Note: the PDK is modified. The flow below ran on IHP SG13G2 with a modified .lib file, in which the cells' delays, pin capacitances and power were randomly rescaled. The results are therefore not those of the original IHP SG13G2. The other PDK files (.lef, .gds, wire RC) are unchanged.

## src/rtl/mips_pkg.sv

```systemverilog
// Shared MIPS core definitions used by the instruction fetch stage.
package mips_pkg;

  localparam logic [31:0] NOP_INSTR = 32'h0000_0000;
  localparam logic [31:0] PC_STEP   = 32'd4;

  typedef enum logic {
    REQ  = 1'b0,
    HOLD = 1'b1
  } fetch_state_t;

endpackage

```

## src/rtl/if_skid_buffer.sv

```systemverilog
// One-entry {instruction, pc_plus4} holding register that parks a fetched word
// while ID is stalled. load has priority over drop.
module if_skid_buffer
  import mips_pkg::*;
(
  input  logic        clk,
  input  logic        rst,
  input  logic        load,
  input  logic        drop,
  input  logic [31:0] instr_in,
  input  logic [31:0] pc_plus4_in,
  output logic [31:0] instr_out,
  output logic [31:0] pc_plus4_out,
  output logic        valid_out
);

  logic [31:0] instr_q, instr_d;
  logic [31:0] pc_plus4_q, pc_plus4_d;
  logic        valid_q, valid_d;

  always_comb begin
    instr_d    = instr_q;
    pc_plus4_d = pc_plus4_q;
    valid_d    = valid_q;
    if (load) begin
      instr_d    = instr_in;
      pc_plus4_d = pc_plus4_in;
      valid_d    = 1'b1;
    end else if (drop) begin
      valid_d = 1'b0;
    end
  end

  always_ff @(posedge clk) begin
    if (rst) begin
      instr_q    <= NOP_INSTR;
      pc_plus4_q <= 32'h0;
      valid_q    <= 1'b0;
    end else begin
      instr_q    <= instr_d;
      pc_plus4_q <= pc_plus4_d;
      valid_q    <= valid_d;
    end
  end

  assign instr_out    = instr_q;
  assign pc_plus4_out = pc_plus4_q;
  assign valid_out    = valid_q;

endmodule

```

## src/rtl/if_fetch_stage.sv

```systemverilog
// MIPS instruction fetch stage with IF/ID register, skid buffer and redirect handling.
// Define FETCH_DELAY_SLOT_EN to execute the branch delay slot instead of flushing it.
module if_fetch_stage
  import mips_pkg::*;
#(
  parameter logic [31:0] RESET_PC = 32'h0000_0000
) (
  input  logic        clk,
  input  logic        rst,
  input  logic        stall_id,
  input  logic        branch_taken,
  input  logic [31:0] branch_target,
  input  logic        jump_taken,
  input  logic [25:0] jump_address,
  output logic        imem_req,
  output logic [31:0] imem_addr,
  input  logic        imem_ready,
  input  logic [31:0] imem_rdata,
  output logic [31:0] instruction_if_id,
  output logic [31:0] pc_plus4_if_id,
  output logic        valid_if_id
);

  fetch_state_t state_q, state_d;
  logic [31:0]  pc_q, pc_d;
  logic         redir_pend_q, redir_pend_d;
  logic [31:0]  redir_pc_q, redir_pc_d;
  logic [31:0]  instr_q, instr_d;
  logic [31:0]  pc_plus4_q, pc_plus4_d;
  logic         valid_q, valid_d;

  logic         skid_load, skid_drop, skid_valid;
  logic [31:0]  skid_instr, skid_pc_plus4;
  logic         redirect;
  logic [31:0]  redirect_pc, seq_pc;

  assign redirect    = ~stall_id & (branch_taken | jump_taken);
  assign redirect_pc = branch_taken ? (branch_target & ~32'h3)
                                    : {pc_plus4_q[31:28], jump_address, 2'b00};
  assign seq_pc      = pc_q + PC_STEP;
  assign imem_req    = (state_q == REQ) & ~rst;
  assign imem_addr   = pc_q;

`ifdef FETCH_DELAY_SLOT_EN
  // redir_pend_q: a redirect waiting for its delay-slot word to be accepted.
  logic [31:0] accept_pc;
  assign accept_pc = redirect ? redirect_pc : (redir_pend_q ? redir_pc_q : seq_pc);
`endif

  if_skid_buffer u_skid (
    .clk          (clk),
    .rst          (rst),
    .load         (skid_load),
    .drop         (skid_drop),
    .instr_in     (imem_rdata),
    .pc_plus4_in  (seq_pc),
    .instr_out    (skid_instr),
    .pc_plus4_out (skid_pc_plus4),
    .valid_out    (skid_valid)
  );

  always_comb begin
    state_d      = state_q;
    pc_d         = pc_q;
    redir_pend_d = redir_pend_q;
    redir_pc_d   = redir_pc_q;
    instr_d      = instr_q;
    pc_plus4_d   = pc_plus4_q;
    valid_d      = valid_q;
    skid_load    = 1'b0;
    skid_drop    = 1'b0;
`ifdef FETCH_DELAY_SLOT_EN
    case (state_q)
      REQ: begin
        if (imem_ready && stall_id) begin
          skid_load = 1'b1;
          state_d   = HOLD;
        end else if (imem_ready) begin
          instr_d      = imem_rdata;
          pc_plus4_d   = seq_pc;
          valid_d      = 1'b1;
          pc_d         = accept_pc;
          redir_pend_d = 1'b0;
        end else if (!stall_id) begin
          instr_d = NOP_INSTR;
          valid_d = 1'b0;
          if (redirect) begin
            redir_pend_d = 1'b1;
            redir_pc_d   = redirect_pc;
          end
        end
      end
      HOLD: begin
        if (!stall_id && skid_valid) begin
          instr_d      = skid_instr;
          pc_plus4_d   = skid_pc_plus4;
          valid_d      = 1'b1;
          pc_d         = accept_pc;
          redir_pend_d = 1'b0;
          skid_drop    = 1'b1;
          state_d      = REQ;
        end
      end
      default: state_d = REQ;
    endcase
`else
    // redir_pend_q is the kill flag: the outstanding response is stale and
    // redir_pc_q is loaded into the PC once it has been absorbed.
    case (state_q)
      REQ: begin
        if (redirect) begin
          instr_d = NOP_INSTR;
          valid_d = 1'b0;
          if (imem_ready) begin
            pc_d         = redirect_pc;
            redir_pend_d = 1'b0;
          end else begin
            redir_pend_d = 1'b1;
            redir_pc_d   = redirect_pc;
          end
        end else if (imem_ready && redir_pend_q) begin
          pc_d         = redir_pc_q;
          redir_pend_d = 1'b0;
          if (!stall_id) begin
            instr_d = NOP_INSTR;
            valid_d = 1'b0;
          end
        end else if (imem_ready && stall_id) begin
          skid_load = 1'b1;
          state_d   = HOLD;
        end else if (imem_ready) begin
          instr_d    = imem_rdata;
          pc_plus4_d = seq_pc;
          valid_d    = 1'b1;
          pc_d       = seq_pc;
        end else if (!stall_id) begin
          instr_d = NOP_INSTR;
          valid_d = 1'b0;
        end
      end
      HOLD: begin
        if (redirect) begin
          skid_drop = 1'b1;
          instr_d   = NOP_INSTR;
          valid_d   = 1'b0;
          pc_d      = redirect_pc;
          state_d   = REQ;
        end else if (!stall_id && skid_valid) begin
          instr_d    = skid_instr;
          pc_plus4_d = skid_pc_plus4;
          valid_d    = 1'b1;
          pc_d       = seq_pc;
          skid_drop  = 1'b1;
          state_d    = REQ;
        end
      end
      default: state_d = REQ;
    endcase
`endif
  end

  always_ff @(posedge clk) begin
    if (rst) begin
      state_q      <= REQ;
      pc_q         <= RESET_PC;
      redir_pend_q <= 1'b0;
      redir_pc_q   <= RESET_PC;
      instr_q      <= NOP_INSTR;
      pc_plus4_q   <= 32'h0;
      valid_q      <= 1'b0;
    end else begin
      state_q      <= state_d;
      pc_q         <= pc_d;
      redir_pend_q <= redir_pend_d;
      redir_pc_q   <= redir_pc_d;
      instr_q      <= instr_d;
      pc_plus4_q   <= pc_plus4_d;
      valid_q      <= valid_d;
    end
  end

  assign instruction_if_id = instr_q;
  assign pc_plus4_if_id    = pc_plus4_q;
  assign valid_if_id       = valid_q;

endmodule

```

## config.mk

```make
export PLATFORM = ihp-sg13g2
export DESIGN_NAME = if_fetch_stage
export DESIGN_NICKNAME = d
export VERILOG_FILES = /design/src/rtl/mips_pkg.sv /design/src/rtl/if_skid_buffer.sv /design/src/rtl/if_fetch_stage.sv
export SDC_FILE = /design/constraint.sdc
export NUM_CORES = 1
export LEC_CHECK = 0
export BUFFER_PORTS_ARGS = -buffer_cell sg13g2_buf_2
export CAP_MARGIN = 0
export CORE_UTILIZATION = 44
export CTS_CLUSTER_SIZE = 5
export DETAILED_ROUTE_END_ITERATION = 7
export LIB_FILES = /design/modified/sg13g2_stdcell_typ_1p20V_25C.lib
export MAX_ROUTING_LAYER = Metal4
export PLACE_DENSITY = 0.66
export SLEW_MARGIN = 20
export SYNTH_ARGS = -nofsm -noshare
export SYNTH_HDL_FRONTEND = slang
export SYNTH_SLANG_ARGS = --single-unit
export TNS_END_PERCENT = 50
```

## constraint.sdc

```tcl
create_clock -name clk -period 3.9 [get_ports clk]
set_input_delay 0 -clock clk [delete_from_list [all_inputs] [get_ports clk]]
set_output_delay 0 -clock clk [all_outputs]
set_load 0.05 [all_outputs]
```

## ihp-sg13g2_excerpts/config.mk

```make
# From ihp-sg13g2/config.mk (excerpt)
# A value set with ?= is a default, which the design's own settings replace.
export DONT_USE_CELLS += \
sg13g2_lgcp_1 \
sg13g2_sighold \
sg13g2_slgcp_1 \
sg13g2_dfrbp_2
export IO_PLACER_V ?= Metal2
export IO_PLACER_H ?= Metal3
export CORE_MARGIN ?= 17.5
export PLACE_DENSITY ?= 0.65
export MIN_ROUTING_LAYER    ?= Metal2
export MAX_ROUTING_LAYER    ?= Metal5
```

## ihp-sg13g2_excerpts/tech.lef

```lef
# From ihp-sg13g2/lef/sg13g2_tech.lef (excerpt)
LAYER Metal2
  TYPE ROUTING ;
  DIRECTION VERTICAL ;
  PITCH 0.48 ;
  WIDTH 0.20 ;
END Metal2
LAYER Metal3
  TYPE ROUTING ;
  DIRECTION HORIZONTAL ;
  PITCH 0.42 ;
  WIDTH 0.20 ;
END Metal3
LAYER Metal4
  TYPE ROUTING ;
  DIRECTION VERTICAL ;
  PITCH 0.48 ;
  WIDTH 0.20 ;
END Metal4
LAYER Metal5
  TYPE ROUTING ;
  DIRECTION HORIZONTAL ;
  PITCH 0.42 ;
  WIDTH 0.20 ;
END Metal5
# From ihp-sg13g2/lef/sg13g2_stdcell.lef (excerpt)
SITE CoreSite
  CLASS CORE ;
  SIZE 0.48 BY 3.78 ;
END CoreSite
```

## ihp-sg13g2_excerpts/setRC.tcl

```tcl
# From ihp-sg13g2/setRC.tcl (excerpt)
# Resistance in kohm and capacitance in pF, per um of wire. Final timing uses extracted values instead.
set_layer_rc -layer Metal2 -resistance 2.53519E-03 -capacitance 1.69121E-04
set_layer_rc -layer Metal3 -resistance 1.54329E-03 -capacitance 1.82832E-04
set_layer_rc -layer Metal4 -resistance 6.31424E-04 -capacitance 1.66454E-04
set_layer_rc -layer Metal5 -resistance 6.84051E-04 -capacitance 8.57431E-05
set_wire_rc -signal -resistance 2.07259E-03 -capacitance 1.73072E-04
set_wire_rc -clock -resistance 2.48603E-03 -capacitance 1.44812E-04
```

## ihp-sg13g2_excerpts/modified/cells.lib

```liberty
/* modified .lib (not the original values) */
/* An excerpt, not the whole library; the values are the modified ones that the flow read. Cells:
   for some kinds of gate, the type with the most total area after synthesis of the first run. Some
   cells of the worst setup path after layout of the first run are included. Some of that path's
   arcs have their delay table, with only the index points near the path's slews and loads. Further
   tables are examples, with their first few index points only. Everything else is left out. */
/* /design/modified/sg13g2_stdcell_typ_1p20V_25C.lib (modified) */
library (sg13g2_stdcell_typ_1p20V_25C) {
  delay_model : table_lookup;
  capacitive_load_unit (1,pf);
  leakage_power_unit : "1pW";
  time_unit : "1ns";
  voltage_unit : "1V";
  nom_voltage : 1.2;
  power_lut_template (POWER_7x7ds1) {
    variable_1 : input_transition_time;
    variable_2 : total_output_net_capacitance;
  }
  lu_table_template (TIMING_DELAY_7x7ds1) {
    variable_1 : input_net_transition;
    variable_2 : total_output_net_capacitance;
  }
  power_lut_template (passive_POWER_7x1ds1) {
    variable_1 : input_transition_time;
  }
  cell (sg13g2_a21oi_1) {
    area : 9.072;
    cell_leakage_power : 339.997;
    pin (Y) {
      direction : "output";
      function : "!((A1*A2)+B1)";
      max_capacitance : 0.3;
      timing () {
        related_pin : "A1";
        timing_sense : negative_unate;
        timing_type : combinational;
        cell_rise (TIMING_DELAY_7x7ds1) {
          index_1 ("0.0186, 0.0966");
          index_2 ("0.001, 0.0234, 0.039");
          values ( \
            "0.0384664, 0.146536, 0.220364", \
            "0.0595712, 0.173153, 0.247328" \
          );
        }
      }
      internal_power () {
        related_pin : "B1";
        rise_power (POWER_7x7ds1) {
          index_1 ("0.0186, 0.0966, 0.174");
          index_2 ("0.001, 0.0234");
          values ( \
            "0.00399065, 0.00478687", \
            "0.00388488, 0.00434402", \
            "0.00415891, 0.0042078" \
          );
        }
      }
    }
    pin (A1) {
      direction : "input";
      capacitance : 0.00427977;
    }
    pin (A2) {
      direction : "input";
      capacitance : 0.00433028;
    }
    pin (B1) {
      direction : "input";
      capacitance : 0.00408717;
    }
  }
  cell (sg13g2_and2_1) {
    area : 9.072;
    cell_leakage_power : 276.596;
    pin (X) {
      direction : "output";
      function : "(A*B)";
      max_capacitance : 0.3;
      timing () {
        related_pin : "A";
        timing_sense : positive_unate;
        timing_type : combinational;
        cell_rise (TIMING_DELAY_7x7ds1) {
          index_1 ("0.0186, 0.0966, 0.174");
          index_2 ("0.001, 0.0234, 0.039");
          values ( \
            "0.0822089, 0.167502, 0.221693", \
            "0.122124, 0.208624, 0.262721", \
            "0.148318, 0.235842, 0.29022" \
          );
        }
      }
    }
    pin (A) {
      direction : "input";
      capacitance : 0.00249171;
    }
    pin (B) {
      direction : "input";
      capacitance : 0.0024854;
    }
  }
  cell (sg13g2_buf_1) {
    area : 7.2576;
    cell_leakage_power : 168.785;
    pin (X) {
      direction : "output";
      function : "A";
      max_capacitance : 0.3;
      timing () {
        related_pin : "A";
        timing_sense : positive_unate;
        timing_type : combinational;
        cell_rise (TIMING_DELAY_7x7ds1) {
          index_1 ("0.174, 0.3294, 0.6408, 1.263");
          index_2 ("0.0234, 0.039, 0.0648");
          values ( \
            "0.20835, 0.261498, 0.34926", \
            "0.247299, 0.300347, 0.387712", \
            "0.30379, 0.356383, 0.443637", \
            "0.38451, 0.437008, 0.523565" \
          );
        }
      }
    }
    pin (A) {
      direction : "input";
      capacitance : 0.00230866;
    }
  }
  cell (sg13g2_dfrbpq_1) {
    area : 48.9888;
    cell_leakage_power : 878.088;
    pin (Q) {
      direction : "output";
      function : "IQ";
      max_capacitance : 0.3;
      timing () {
        related_pin : "CLK";
        timing_sense : non_unate;
        timing_type : rising_edge;
        cell_rise (TIMING_DELAY_7x7ds1) {
          index_1 ("0.0186, 0.0966, 0.174");
          index_2 ("0.0234, 0.039, 0.0648");
          values ( \
            "0.203832, 0.243682, 0.309803", \
            "0.238926, 0.278883, 0.344674", \
            "0.26243, 0.302377, 0.368158" \
          );
        }
      }
    }
    pin (CLK) {
      direction : "input";
      capacitance : 0.00387755;
      internal_power () {
        rise_power (passive_POWER_7x1ds1) {
          index_1 ("0.0186, 0.0966");
          values ( \
            "0.0195528, 0.0188691" \
          );
        }
      }
    }
    pin (D) {
      direction : "input";
      capacitance : 0.00198747;
    }
    pin (RESET_B) {
      direction : "input";
      capacitance : 0.00712132;
    }
    ff (IQ,IQN) {
      clear : "RESET_B'";
      clocked_on : "CLK";
      next_state : "D";
    }
  }
  cell (sg13g2_inv_1) {
    area : 5.4432;
    cell_leakage_power : 117.816;
    pin (Y) {
      direction : "output";
      function : "!(A)";
      max_capacitance : 0.3;
      timing () {
        related_pin : "A";
        timing_sense : negative_unate;
        timing_type : combinational;
        cell_rise (TIMING_DELAY_7x7ds1) {
          index_1 ("0.0186, 0.0966");
          index_2 ("0.001, 0.0234");
          values ( \
            "0.0222099, 0.0916887", \
            "0.0430201, 0.137569" \
          );
        }
      }
    }
    pin (A) {
      direction : "input";
      capacitance : 0.00329757;
    }
  }
  cell (sg13g2_mux2_1) {
    area : 18.144;
    cell_leakage_power : 537.019;
    pin (X) {
      direction : "output";
      function : "(!S*A0)+(S*A1)";
      max_capacitance : 0.3;
      timing () {
        related_pin : "A0";
        timing_sense : positive_unate;
        timing_type : combinational;
        cell_rise (TIMING_DELAY_7x7ds1) {
          index_1 ("0.0186, 0.0966, 0.174");
          index_2 ("0.001, 0.0234, 0.039");
          values ( \
            "0.0699862, 0.132546, 0.171869", \
            "0.101446, 0.1643, 0.203709", \
            "0.122854, 0.1865, 0.226035" \
          );
        }
      }
    }
    pin (A0) {
      direction : "input";
      capacitance : 0.00328105;
    }
    pin (A1) {
      direction : "input";
      capacitance : 0.00340384;
    }
    pin (S) {
      direction : "input";
      capacitance : 0.00595937;
    }
  }
  cell (sg13g2_nand2_1) {
    area : 7.2576;
    cell_leakage_power : 150.304;
    pin (Y) {
      direction : "output";
      function : "!(A*B)";
      max_capacitance : 0.3;
      internal_power () {
        related_pin : "B";
        rise_power (POWER_7x7ds1) {
          index_1 ("0.0186, 0.0966, 0.174");
          index_2 ("0.001, 0.0234");
          values ( \
            "0.00245523, 0.00264093", \
            "0.00226322, 0.00246959", \
            "0.00240965, 0.00239197" \
          );
        }
      }
    }
    pin (A) {
      direction : "input";
      capacitance : 0.00297251;
    }
    pin (B) {
      direction : "input";
      capacitance : 0.00306746;
    }
  }
  cell (sg13g2_nand4_1) {
    area : 10.8864;
    pin (Y) {
      direction : "output";
      function : "!(A*B*C*D)";
      max_capacitance : 0.3;
      timing () {
        related_pin : "B";
        timing_sense : negative_unate;
        timing_type : combinational;
        cell_fall (TIMING_DELAY_7x7ds1) {
          index_1 ("0.0186, 0.0966, 0.174");
          index_2 ("0.0234, 0.039, 0.0648, 0.108");
          values ( \
            "0.249198, 0.371532, 0.573904, 0.912287", \
            "0.281225, 0.404159, 0.607289, 0.945852", \
            "0.311595, 0.435433, 0.638403, 0.97753" \
          );
        }
      }
    }
    pin (A) {
      direction : "input";
      capacitance : 0.00295716;
    }
    pin (B) {
      direction : "input";
      capacitance : 0.00310065;
    }
    pin (C) {
      direction : "input";
      capacitance : 0.00311994;
    }
    pin (D) {
      direction : "input";
      capacitance : 0.00308932;
    }
  }
  cell (sg13g2_nor2_1) {
    area : 7.2576;
    cell_leakage_power : 118.581;
    pin (Y) {
      direction : "output";
      function : "!(A+B)";
      max_capacitance : 0.3;
    }
    pin (A) {
      direction : "input";
      capacitance : 0.0040137;
    }
    pin (B) {
      direction : "input";
      capacitance : 0.00385316;
    }
  }
  cell (sg13g2_nor4_1) {
    area : 10.8864;
    pin (Y) {
      direction : "output";
      function : "!(A+B+C+D)";
      max_capacitance : 0.3;
      timing () {
        related_pin : "C";
        timing_sense : negative_unate;
        timing_type : combinational;
        cell_rise (TIMING_DELAY_7x7ds1) {
          index_1 ("0.174, 0.3294");
          index_2 ("0.001, 0.0234");
          values ( \
            "0.17734, 0.531031", \
            "0.208977, 0.594231" \
          );
        }
      }
    }
    pin (A) {
      direction : "input";
      capacitance : 0.00394251;
    }
    pin (B) {
      direction : "input";
      capacitance : 0.00396396;
    }
    pin (C) {
      direction : "input";
      capacitance : 0.00392348;
    }
    pin (D) {
      direction : "input";
      capacitance : 0.00373902;
    }
  }
  cell (sg13g2_nor4_2) {
    area : 21.7728;
    pin (Y) {
      direction : "output";
      function : "!(A+B+C+D)";
      max_capacitance : 0.6;
      timing () {
        related_pin : "B";
        timing_sense : negative_unate;
        timing_type : combinational;
        cell_rise (TIMING_DELAY_7x7ds1) {
          index_1 ("0.3294, 0.6408, 1.263");
          index_2 ("0.001, 0.0468, 0.078");
          values ( \
            "0.218925, 0.600841, 0.839268", \
            "0.254062, 0.69254, 0.941382", \
            "0.293903, 0.835808, 1.11329" \
          );
        }
      }
    }
    pin (A) {
      direction : "input";
      capacitance : 0.00760172;
    }
    pin (B) {
      direction : "input";
      capacitance : 0.00754665;
    }
    pin (C) {
      direction : "input";
      capacitance : 0.00748712;
    }
    pin (D) {
      direction : "input";
      capacitance : 0.00730484;
    }
  }
  cell (sg13g2_o21ai_1) {
    area : 9.072;
    cell_leakage_power : 178.562;
    pin (Y) {
      direction : "output";
      function : "!((A1+A2)*B1)";
      max_capacitance : 0.3;
      timing () {
        related_pin : "A1";
        timing_sense : negative_unate;
        timing_type : combinational;
        cell_rise (TIMING_DELAY_7x7ds1) {
          index_1 ("0.0186, 0.0966, 0.174");
          index_2 ("0.001, 0.0234");
          values ( \
            "0.0949149, 0.31755", \
            "0.135395, 0.363565", \
            "0.161715, 0.402946" \
          );
        }
      }
    }
    pin (A1) {
      direction : "input";
      capacitance : 0.00343898;
    }
    pin (A2) {
      direction : "input";
      capacitance : 0.00340741;
    }
    pin (B1) {
      direction : "input";
      capacitance : 0.00327382;
    }
  }
  cell (sg13g2_or2_1) {
    area : 9.072;
    cell_leakage_power : 242.428;
    pin (X) {
      direction : "output";
      function : "(A+B)";
      max_capacitance : 0.3;
    }
    pin (A) {
      direction : "input";
      capacitance : 0.00308594;
    }
    pin (B) {
      direction : "input";
      capacitance : 0.0028714;
    }
  }
  cell (sg13g2_or4_1) {
    area : 14.5152;
    pin (X) {
      direction : "output";
      function : "(A+B+C+D)";
      max_capacitance : 0.3;
      timing () {
        related_pin : "B";
        timing_sense : positive_unate;
        timing_type : combinational;
        cell_rise (TIMING_DELAY_7x7ds1) {
          index_1 ("0.174, 0.3294, 0.6408");
          index_2 ("0.001, 0.0234");
          values ( \
            "0.144648, 0.218648", \
            "0.188349, 0.265122", \
            "0.250405, 0.334291" \
          );
        }
      }
    }
    pin (A) {
      direction : "input";
      capacitance : 0.00323481;
    }
    pin (B) {
      direction : "input";
      capacitance : 0.00312144;
    }
    pin (C) {
      direction : "input";
      capacitance : 0.00308049;
    }
    pin (D) {
      direction : "input";
      capacitance : 0.00297786;
    }
  }
  cell (sg13g2_tiehi) {
    area : 7.2576;
    cell_leakage_power : 77.2279;
    pin (L_HI) {
      direction : "output";
      function : "1";
    }
  }
  cell (sg13g2_xnor2_1) {
    area : 14.5152;
    cell_leakage_power : 399.272;
    pin (Y) {
      direction : "output";
      function : "!(A^B)";
      max_capacitance : 0.3;
      timing () {
        related_pin : "A";
        timing_sense : non_unate;
        timing_type : combinational;
        cell_rise (TIMING_DELAY_7x7ds1) {
          index_1 ("0.0186, 0.0966, 0.174");
          index_2 ("0.001, 0.0234");
          values ( \
            "0.0456927, 0.156589", \
            "0.0688278, 0.18361", \
            "0.0831996, 0.206948" \
          );
        }
      }
    }
    pin (A) {
      direction : "input";
      capacitance : 0.00668993;
    }
    pin (B) {
      direction : "input";
      capacitance : 0.00605509;
    }
  }
}
```

The following results are with the modified .lib, not the original.
---- The excerpt's cells in the synthesized netlist of the first run ----
cells by type
  library cell                   count  area of all instances (um2)
  dfrbpq_1                       188    9,209.9
  nand2_1                        164    1,190.2
  a21oi_1                        129    1,170.3
  nor2_1                         133    965.3
  buf_1                          103    747.5
  mux2_1                         40     725.8
  o21ai_1                        73     662.3
  xnor2_1                        22     319.3
  nand4_1                        23     250.4
  and2_1                         25     226.8
  inv_1                          26     141.5
  nor4_1                         10     108.9
  nor4_2                         5      108.9
  or2_1                          10     90.7
  or4_1                          5      72.6
  tiehi                          1      7.3
  types not in the excerpt (17)  278    2,892.8
  total                          1,235  18,890.3

---- Worst setup path after layout of the first run, arc by arc ----
With extracted wires. A load is pins plus wire; the timer also models wire resistance, so a delay can differ from the table's value at that load.
launch
  path kind ............................... reg-to-reg
  launch clock arrival .................... 0.4788 ns
arc by arc
  library cell  timing arc  transitions   input wire delay (ns)  slew at the input (ns)  load capacitance (pF)  cell delay (ns)  arrival at the output (ns)
  dfrbpq_1      CLK to Q    rise to rise  0.0000                 0.0425                  0.0341                 0.2417           0.7206
  nand4_1       B to Y      rise to fall  0.0003                 0.1320                  0.0541                 0.5352           1.2560
  nor4_2        B to Y      fall to rise  0.0026                 0.6026                  0.0384                 0.6017           1.8603
  buf_1         A to X      rise to rise  0.0012                 0.5463                  0.0414                 0.3472           2.2087
  nand4_1       C to Y      rise to fall  0.0003                 0.2142                  0.0157                 0.2579           2.4669
  nor4_1        C to Y      fall to rise  0.0001                 0.2167                  0.0042                 0.2376           2.7046
  or4_1         B to X      rise to rise  0.0000                 0.1952                  0.0033                 0.1582           2.8628
end of the path
  data arrival time ....................... 2.8628 ns
  data required time ...................... 4.2658 ns
  slack ................................... 1.4029 ns

The following results are with the modified .lib, not the original.
==> results of run 1 <==
==> sequential cells by signal, indices dropped and copies added, names as in the netlist <==
register	cells
imem_addr	30
u_skid.pc_plus4_out	30
pc_plus4_if_id	30
instruction_if_id	32
redir_pend_q	1
redir_pc_q	30
state_q	1
valid_if_id	1
u_skid.instr_out	32
u_skid.valid_out	1
==> layer usage <==
| layer | wire (um) | part of all wire |
|---|---|---|
| Metal5 | 0 | 0 |
| Metal3 | 21300 | 0.47 |
| Metal2 | 22300 | 0.50 |
| Metal4 | 1350 | 0.030 |
==> through the flow <==
step | power (mW) | area [um^2] | util
final | 7.52 | 25000 | 0.592
after CTS | 7.53 | 25000 | 0.592
after detailed placement | 5.46 | 21900 | 0.518
after global placement | 5.45 | 21900 | 0.518
after global routing | 7.68 | 25000 | 0.592
after floorplan | 5.30 | 20300 | -
==> worst max-delay path, delay by kind of cell, from the launching register on <==
family                 cells  cell delay [ns]
flip-flops                 1             0.24
buffers and inverters      1             0.35
AND/OR/NAND/NOR            5             1.80
==> cell families after synthesis <==
kind of cell,synth area share
muxes,0.0384
DFF,0.488
other,0.000768
and+or+nand+nor,0.241
xor gates and xnor gates,0.0192
AOI/OAI and AO/OA,0.151
buffers and inverters,0.0619
==> layout make-up <==
type / count / area, um^2 / share of cell area
sequential: 188 / 9210 / 0.369
multi-input combinational: 889 / 8500 / 0.340
timing repair buffer: 411 / 4170 / 0.167
clock buffer: 53 / 1560 / 0.0625
tie: 192 / 1390 / 0.0558
inverter: 26 / 142 / 0.00567
==> cells in the mapped netlist (all sizes together) (22+ instances only) <==
| library cell | count | share of area |
|---|---|---|
| a21o | 34 | 0.023 |
| buf | 130 | 0.054 |
| and2 | 25 | 0.012 |
| nor2 | 134 | 0.052 |
| nor3 | 65 | 0.031 |
| inv | 26 | 0.0075 |
| a21oi | 129 | 0.062 |
| xnor2 | 22 | 0.017 |
| nand3 | 59 | 0.028 |
| nand4 | 23 | 0.013 |
| dfrbpq | 188 | 0.49 |
| nand2 | 164 | 0.063 |
| o21ai | 73 | 0.035 |
| a22oi | 32 | 0.018 |
| mux2 | 40 | 0.038 |
==> final timing paths <==
check / startpoint / end / slack, ns / cells past startpoint
worst max register to register: imem_addr[3] / imem_addr[23] / 1.40 / 6
worst min register to register: u_skid.instr_out[28] / u_skid.instr_out[28] / 0.28 / 2
worst max-delay path: imem_addr[3] / imem_addr[23] / 1.40 / 6
worst min-delay path: jump_address[24] / imem_addr[26] / 0.04 / 5
==> repair_timing <==
action,in CTS,in global routing
gates resized for setup,0,0
hold buffers,94,0
hold endpoints to repair,129,0
==> where the power goes <==
part,internal [mW],switching (mW),total (mW)
sequential,4.82,0.0459,4.86
clock,1.34,0.699,2.04
combinational,0.266,0.350,0.617
total,6.42,1.10,7.52
==> flow_summary.ini, run 1 <==
[sta]
drv_slew = 0
rsz0062_at_grt = no
slew_headroom = 0.714
drv_fanout = 1
setup_slack_ns = 1.40
period_share = 0.640
finClkSkew_ns = 0.0130
tightestPinTransition_ns = 0.716
max_freq_mhz = 400
min_period_ns = 2.50
holdWs_ns = 0.0390
hold_viol = 0
setup_violations = 0
setup-tns-final_ns = 0

[setup_path]
critPathLaunchType = flop
path_cells = nand4_1, nor4_2, buf_1, nand4_1, nor4_1, or4_1
slowest_delay_ns = 0.60
critPathCaptureType = flop
cp_data_arrival_time_ns = 2.86
crit_top_cell = nand4_1
critPathSlowestCell = nor4_2
cp_max_fo = 8
critical_path_class = reg -> reg
cp.required_ns = 4.27

[drt]
drt_iter0_markers = 614
route.detailed.drc = 0
via_per_inst = 5.68
via_count = 9989
wirelength_mm = 44.9
wire_per_inst_um = 25.5
drt.antenna.violating_nets = 0
firstDrtPassIters = 4

[cts]
cts.clk_slew.worst_paths_ns = 0.04
clock-root-buffer = buf_8
cts_tree = built
htree_levels = 5
clock-sinks = 188
cts_setup_buffers = 0
clock_latency_ns = 0.48
clock_tree.buffer_depth = 3
cts_buffers = 49

[global_route]
metal2_usage = 0.238
grt_max_degree = 17
overflow = 0
grt_pass1_wl_mm = 70.1
grt_pass1_vias = 10500
antenna_found_initial = 0
grt_use_metal4 = 0.000744
grt_most_used_layer = Metal2
use_metal3 = 0.173
grt_use_total = 0.140

[floorplanning]
dieArea_mm2 = 0.0587
start_util = 0.447
die_h_um = 242
coreArea_mm2 = 0.0422
die_w_um = 242
io_pins = 194
tapCellCount = 0
std_cell_rows = 54

[logic_synthesis]
synth_warnings = 1
synth_flop_cell = dfrbpq_1
postSynthCellCount = 1235
synth.distinct_cells = 33
synth_area_mm2 = 0.0189
synth.ff_latch_count = 188
syn_avg_cell_area_um2 = 15.3
ys_seq_area_frac = 0.488

[run_status]
status = complete, but fails checks
violations = max-fanout violations

[worst_hold_path]
hp-class = in -> reg

[cells_and_area]
fillers = 2283
layout.nets = 1853
antenna-diode-count = 0
final_layout_size_suffix_gt1_frac = 0.140
layout.cells.most_common_list = dfrbpq_1 (188), tiehi (188), buf_2 (187)
area_growth_pct = 32.2
fin_cells = 1759

[place]
dp.cells = 1612
hpwl_mm = 34.8
finalWeightedCongestion = 0.695
pre_cts_ws_ns = 1.49
port_buffers = 187

[power_and_ir_drop]
power.density_mw_per_mm2 = 301
ir_drop_uv = 13800
p_leak_nw = 1760

[job]
cap_violations = 0
No activity file was read; power rests on OpenSTA's default activity.
==> inputs of run 2 (changes only) <==
- PLACE_DENSITY: 0.66 -> 0.68
- clock period: 3.9 -> 2 ns (I/O delays scaled with it)
The following results are with the modified .lib, not the original.
==> flow_summary.ini, run 2 (synthesis gave the netlist of run 1 again) <==
[place]
place_area_mm2 = 0.0222
hpwl_mm = 35.9
finalWeightedCongestion = 0.715
pre_cts_ws_ns = 0.111
dp.cells = 1644
port_buffers = 187

[power_and_ir_drop]
ir_drop_uv = 26200
p_leak_nw = 1730
power.density_mw_per_mm2 = 580
p_total_mw = 14.7

[setup_path]
cp_data_arrival_time_ns = 2.14
critPathCaptureType = flop
critPathLaunchType = flop
critical_path_class = reg -> reg
rrSetupSlack_ns = 0.20
cp.required_ns = 2.34
cp_max_fo = 7

[sta]
drv_fanout = 1
min_period_ns = 1.80
hold_viol = 0
drv_slew = 0
setup-tns-final_ns = 0
finClkSkew_ns = 0.00611
holdWs_ns = 0.0168
setup_slack_ns = 0.202
period_share = 0.899
setup_violations = 0
slew_headroom = 0.766
max_freq_mhz = 556
rsz0062_at_grt = no
tightestPinTransition_ns = 0.587

[drt]
route.detailed.drc = 0
drt_iter0_markers = 690
wl_metal4_mm = 1.60
wirelength_mm = 46.2
firstDrtPassIters = 4
drt.antenna.violating_nets = 0
via_per_inst = 5.70
via_count = 10200
top_layer_used = Metal4
drt-metal2-wl_mm = 23.0
wl_metal3_mm = 21.6
wire_per_inst_um = 25.8

[global_route]
grt_max_degree = 17
grt_pass1_wl_mm = 71.0
grt_pass1_vias = 10600
grt_use_total = 0.142
antenna_found_initial = 0
overflow = 0

[floorplanning]
dieArea_mm2 = 0.0587
start_util = 0.447
die_w_um = 242
die_h_um = 242
std_cell_rows = 54
coreArea_mm2 = 0.0422
tapCellCount = 0
io_pins = 194

[cts]
cts.clk_slew.worst_paths_ns = 0.04
clock-root-buffer = buf_8
clock-sinks = 188
clock_tree.buffer_depth = 3
htree_levels = 5
cts_tree = built
cts_buffers = 49
clock_latency_ns = 0.48

[cells_and_area]
fin_cells = 1792
final_area_mm2 = 0.0253
layout.cells.most_common_list = buf_2 (197), dfrbpq_1 (188), tiehi (188)
utilization = 0.599
area_growth_pct = 33.9
layout_commonest_cell = buf_2
antenna-diode-count = 0
final_layout_size_suffix_gt1_frac = 0.147
layout.nets = 1886

[run_status]
status = complete, but fails checks
violations = max-fanout violations

[worst_hold_path]
hp-class = in -> reg

[job]
cap_violations = 0
==> run 2: what timing repair did <==
item,CTS,global route
endpoints found under the hold margin,124,0
resized for setup,0,1
hold buffers,93,0
setup buffers,0,2
setup endpoints to repair,0,17
==> run 2: report_power, final <==
| group | internal, mW | switching, mW |
|---|---|---|
| registers | 9.39 | 0.0882 |
| logic | 0.531 | 0.693 |
| clock network | 2.61 | 1.36 |
==> run 2: final timing paths <==
| check | from | endpoint | depth (start not counted) |
|---|---|---|---|
| worst min-delay path | branch_target[16] | imem_addr[16] | 5 |
| worst max-delay path | imem_addr[2] | pc_plus4_if_id[20] | 7 |
| worst min register to register | pc_plus4_if_id[6] | pc_plus4_if_id[6] | 2 |
| worst max register to register | imem_addr[2] | pc_plus4_if_id[20] | 7 |
==> run 2: worst max-delay path, stage by stage (launching register included) <==
cell	delay, ns
dfrbpq_1	0.24
nand4_1	0.13
buf_4	0.14
buf_1	0.12
nor4_2	0.41
and3_1	0.35
nor4_2	0.09
nor4_2	0.18
==> run 2: cell type report <==
| type | count | area (um^2) |
|---|---|---|
| fillers | 2303 | 16900 |
| flip-flops and latches | 188 | 9210 |
| multi-input cells | 889 | 8500 |
| repair buffers | 444 | 4480 |
| clock buffers | 53 | 1560 |
| tie cells | 192 | 1390 |
| inverters | 26 | 142 |
==> run 2: per-layer routing <==
layer,GRT usage,vias up
Metal1,-,5309
Metal2,0.246,4671
Metal3,0.172,229
Metal4,0.00149,0
Metal5,-,-
==> inputs of run 3 (changes only) <==
- MAX_ROUTING_LAYER: Metal4 -> default
The following results are with the modified .lib, not the original.
==> flow_summary.ini, run 3 (synthesis gave the netlist of run 1 again) <==
[place]
hpwl_mm = 35.9
dp.cells = 1644
port_buffers = 187
finalWeightedCongestion = 0.569

[sta]
setup-tns-final_ns = 0
tightestPinTransition_ns = 0.579
min_period_ns = 1.79
holdWs_ns = 0.0235
rsz0062_at_grt = no
hold_viol = 0
drv_fanout = 1
max_freq_mhz = 559
finClkSkew_ns = 0.00649
period_share = 0.894
drv_slew = 0
slew_headroom = 0.769
setup_violations = 0

[cells_and_area]
antenna-diode-count = 0
layout_commonest_cell = buf_2
layout.cells.most_common_list = buf_2 (197), dfrbpq_1 (188), tiehi (188)
utilization = 0.599
final_layout_size_suffix_gt1_frac = 0.147
fin_cells = 1792
layout.nets = 1886
area_growth_pct = 33.9

[drt]
drt_iter0_markers = 694
route.detailed.drc = 0
firstDrtPassIters = 5
wirelength_mm = 46.1
via_per_inst = 5.67
wire_per_inst_um = 25.7
via_count = 10200
drt.antenna.violating_nets = 0

[power_and_ir_drop]
ir_drop_uv = 26200
p_total_mw = 14.7
p_leak_nw = 1730
power.density_mw_per_mm2 = 580

[setup_path]
critPathLaunchType = flop
cp_max_fo = 7
cp.required_ns = 2.35
critical_path_class = reg -> reg
critPathCaptureType = flop
cp_data_arrival_time_ns = 2.14

[cts]
clock-sinks = 188
clock_latency_ns = 0.48
htree_levels = 5
clock-root-buffer = buf_8
clock_tree.buffer_depth = 3
cts_buffers = 49
cts.clk_slew.worst_paths_ns = 0.04
cts_tree = built

[floorplanning]
die_w_um = 242
std_cell_rows = 54
start_util = 0.447
dieArea_mm2 = 0.0587
tapCellCount = 0
die_h_um = 242
coreArea_mm2 = 0.0422
io_pins = 194

[global_route]
grt_pass1_vias = 10500
grt_use_total = 0.103
grt_pass1_wl_mm = 70.8
antenna_found_initial = 0
overflow = 0
grt_max_degree = 17

[run_status]
status = complete, but fails checks
violations = max-fanout violations

[job]
cap_violations = 0

[worst_hold_path]
hp-class = in -> reg
[run 3: metal layers]
layer | vias to the layer above | routed length (um) | share of wire | global-route usage
Metal5 | - | 12 | 0.00026 | 0
Metal2 | 4619 | 22800 | 0.49 | 0.243
Metal1 | 5306 | - | - | -
Metal3 | 238 | 21600 | 0.47 | 0.173
Metal4 | 2 | 1670 | 0.036 | 0.00245
[run 3: critical path, stage by stage, from the launching register on]
cell,delay [ns]
dfrbpq_1,0.24
nand4_1,0.13
buf_4,0.14
or4_1,0.34
nor4_1,0.44
xnor2_1,0.23
o21ai_1,0.14
[run 3: final timing paths]
check | cells after the start | startpoint | end | slack [ns]
hold reg to reg | 2 | pc_plus4_if_id[6] | pc_plus4_if_id[6] | 0.27
setup reg to reg | 6 | imem_addr[2] | pc_plus4_if_id[30] | 0.21
hold / removal | 5 | branch_target[16] | imem_addr[16] | 0.02
setup / recovery | 6 | imem_addr[2] | pc_plus4_if_id[30] | 0.21
[run 3: power breakdown]
| part | switching [mW] | internal (mW) | total, mW |
|---|---|---|---|
| logic | 0.694 | 0.531 | 1.23 |
| registers | 0.0883 | 9.39 | 9.48 |
| clock network | 1.36 | 2.61 | 3.97 |
[run 3: timing repair]
item	in CTS	in global routing
gates resized for setup	0	1
setup buffers	0	2
hold endpoints to repair	124	0
endpoints found under the setup margin	0	20
hold buffers	93	0
[run 3: metrics by stage]
stage	instance area [um^2]	setup WS [ns]
after floorplan	20300	0.172
after global placement	22200	0.201
after detailed placement	22200	0.111
after CTS	25300	0.0859
after global routing	25300	0.0634
final	25300	0.212
[run 3: final cells by class]
type	count	area (um^2)
multi-input combinational	889	8500
sequential	188	9210
timing repair buffer	444	4480
tie	192	1390
inverter	26	142
fill	2303	16900
clock buffer	53	1560
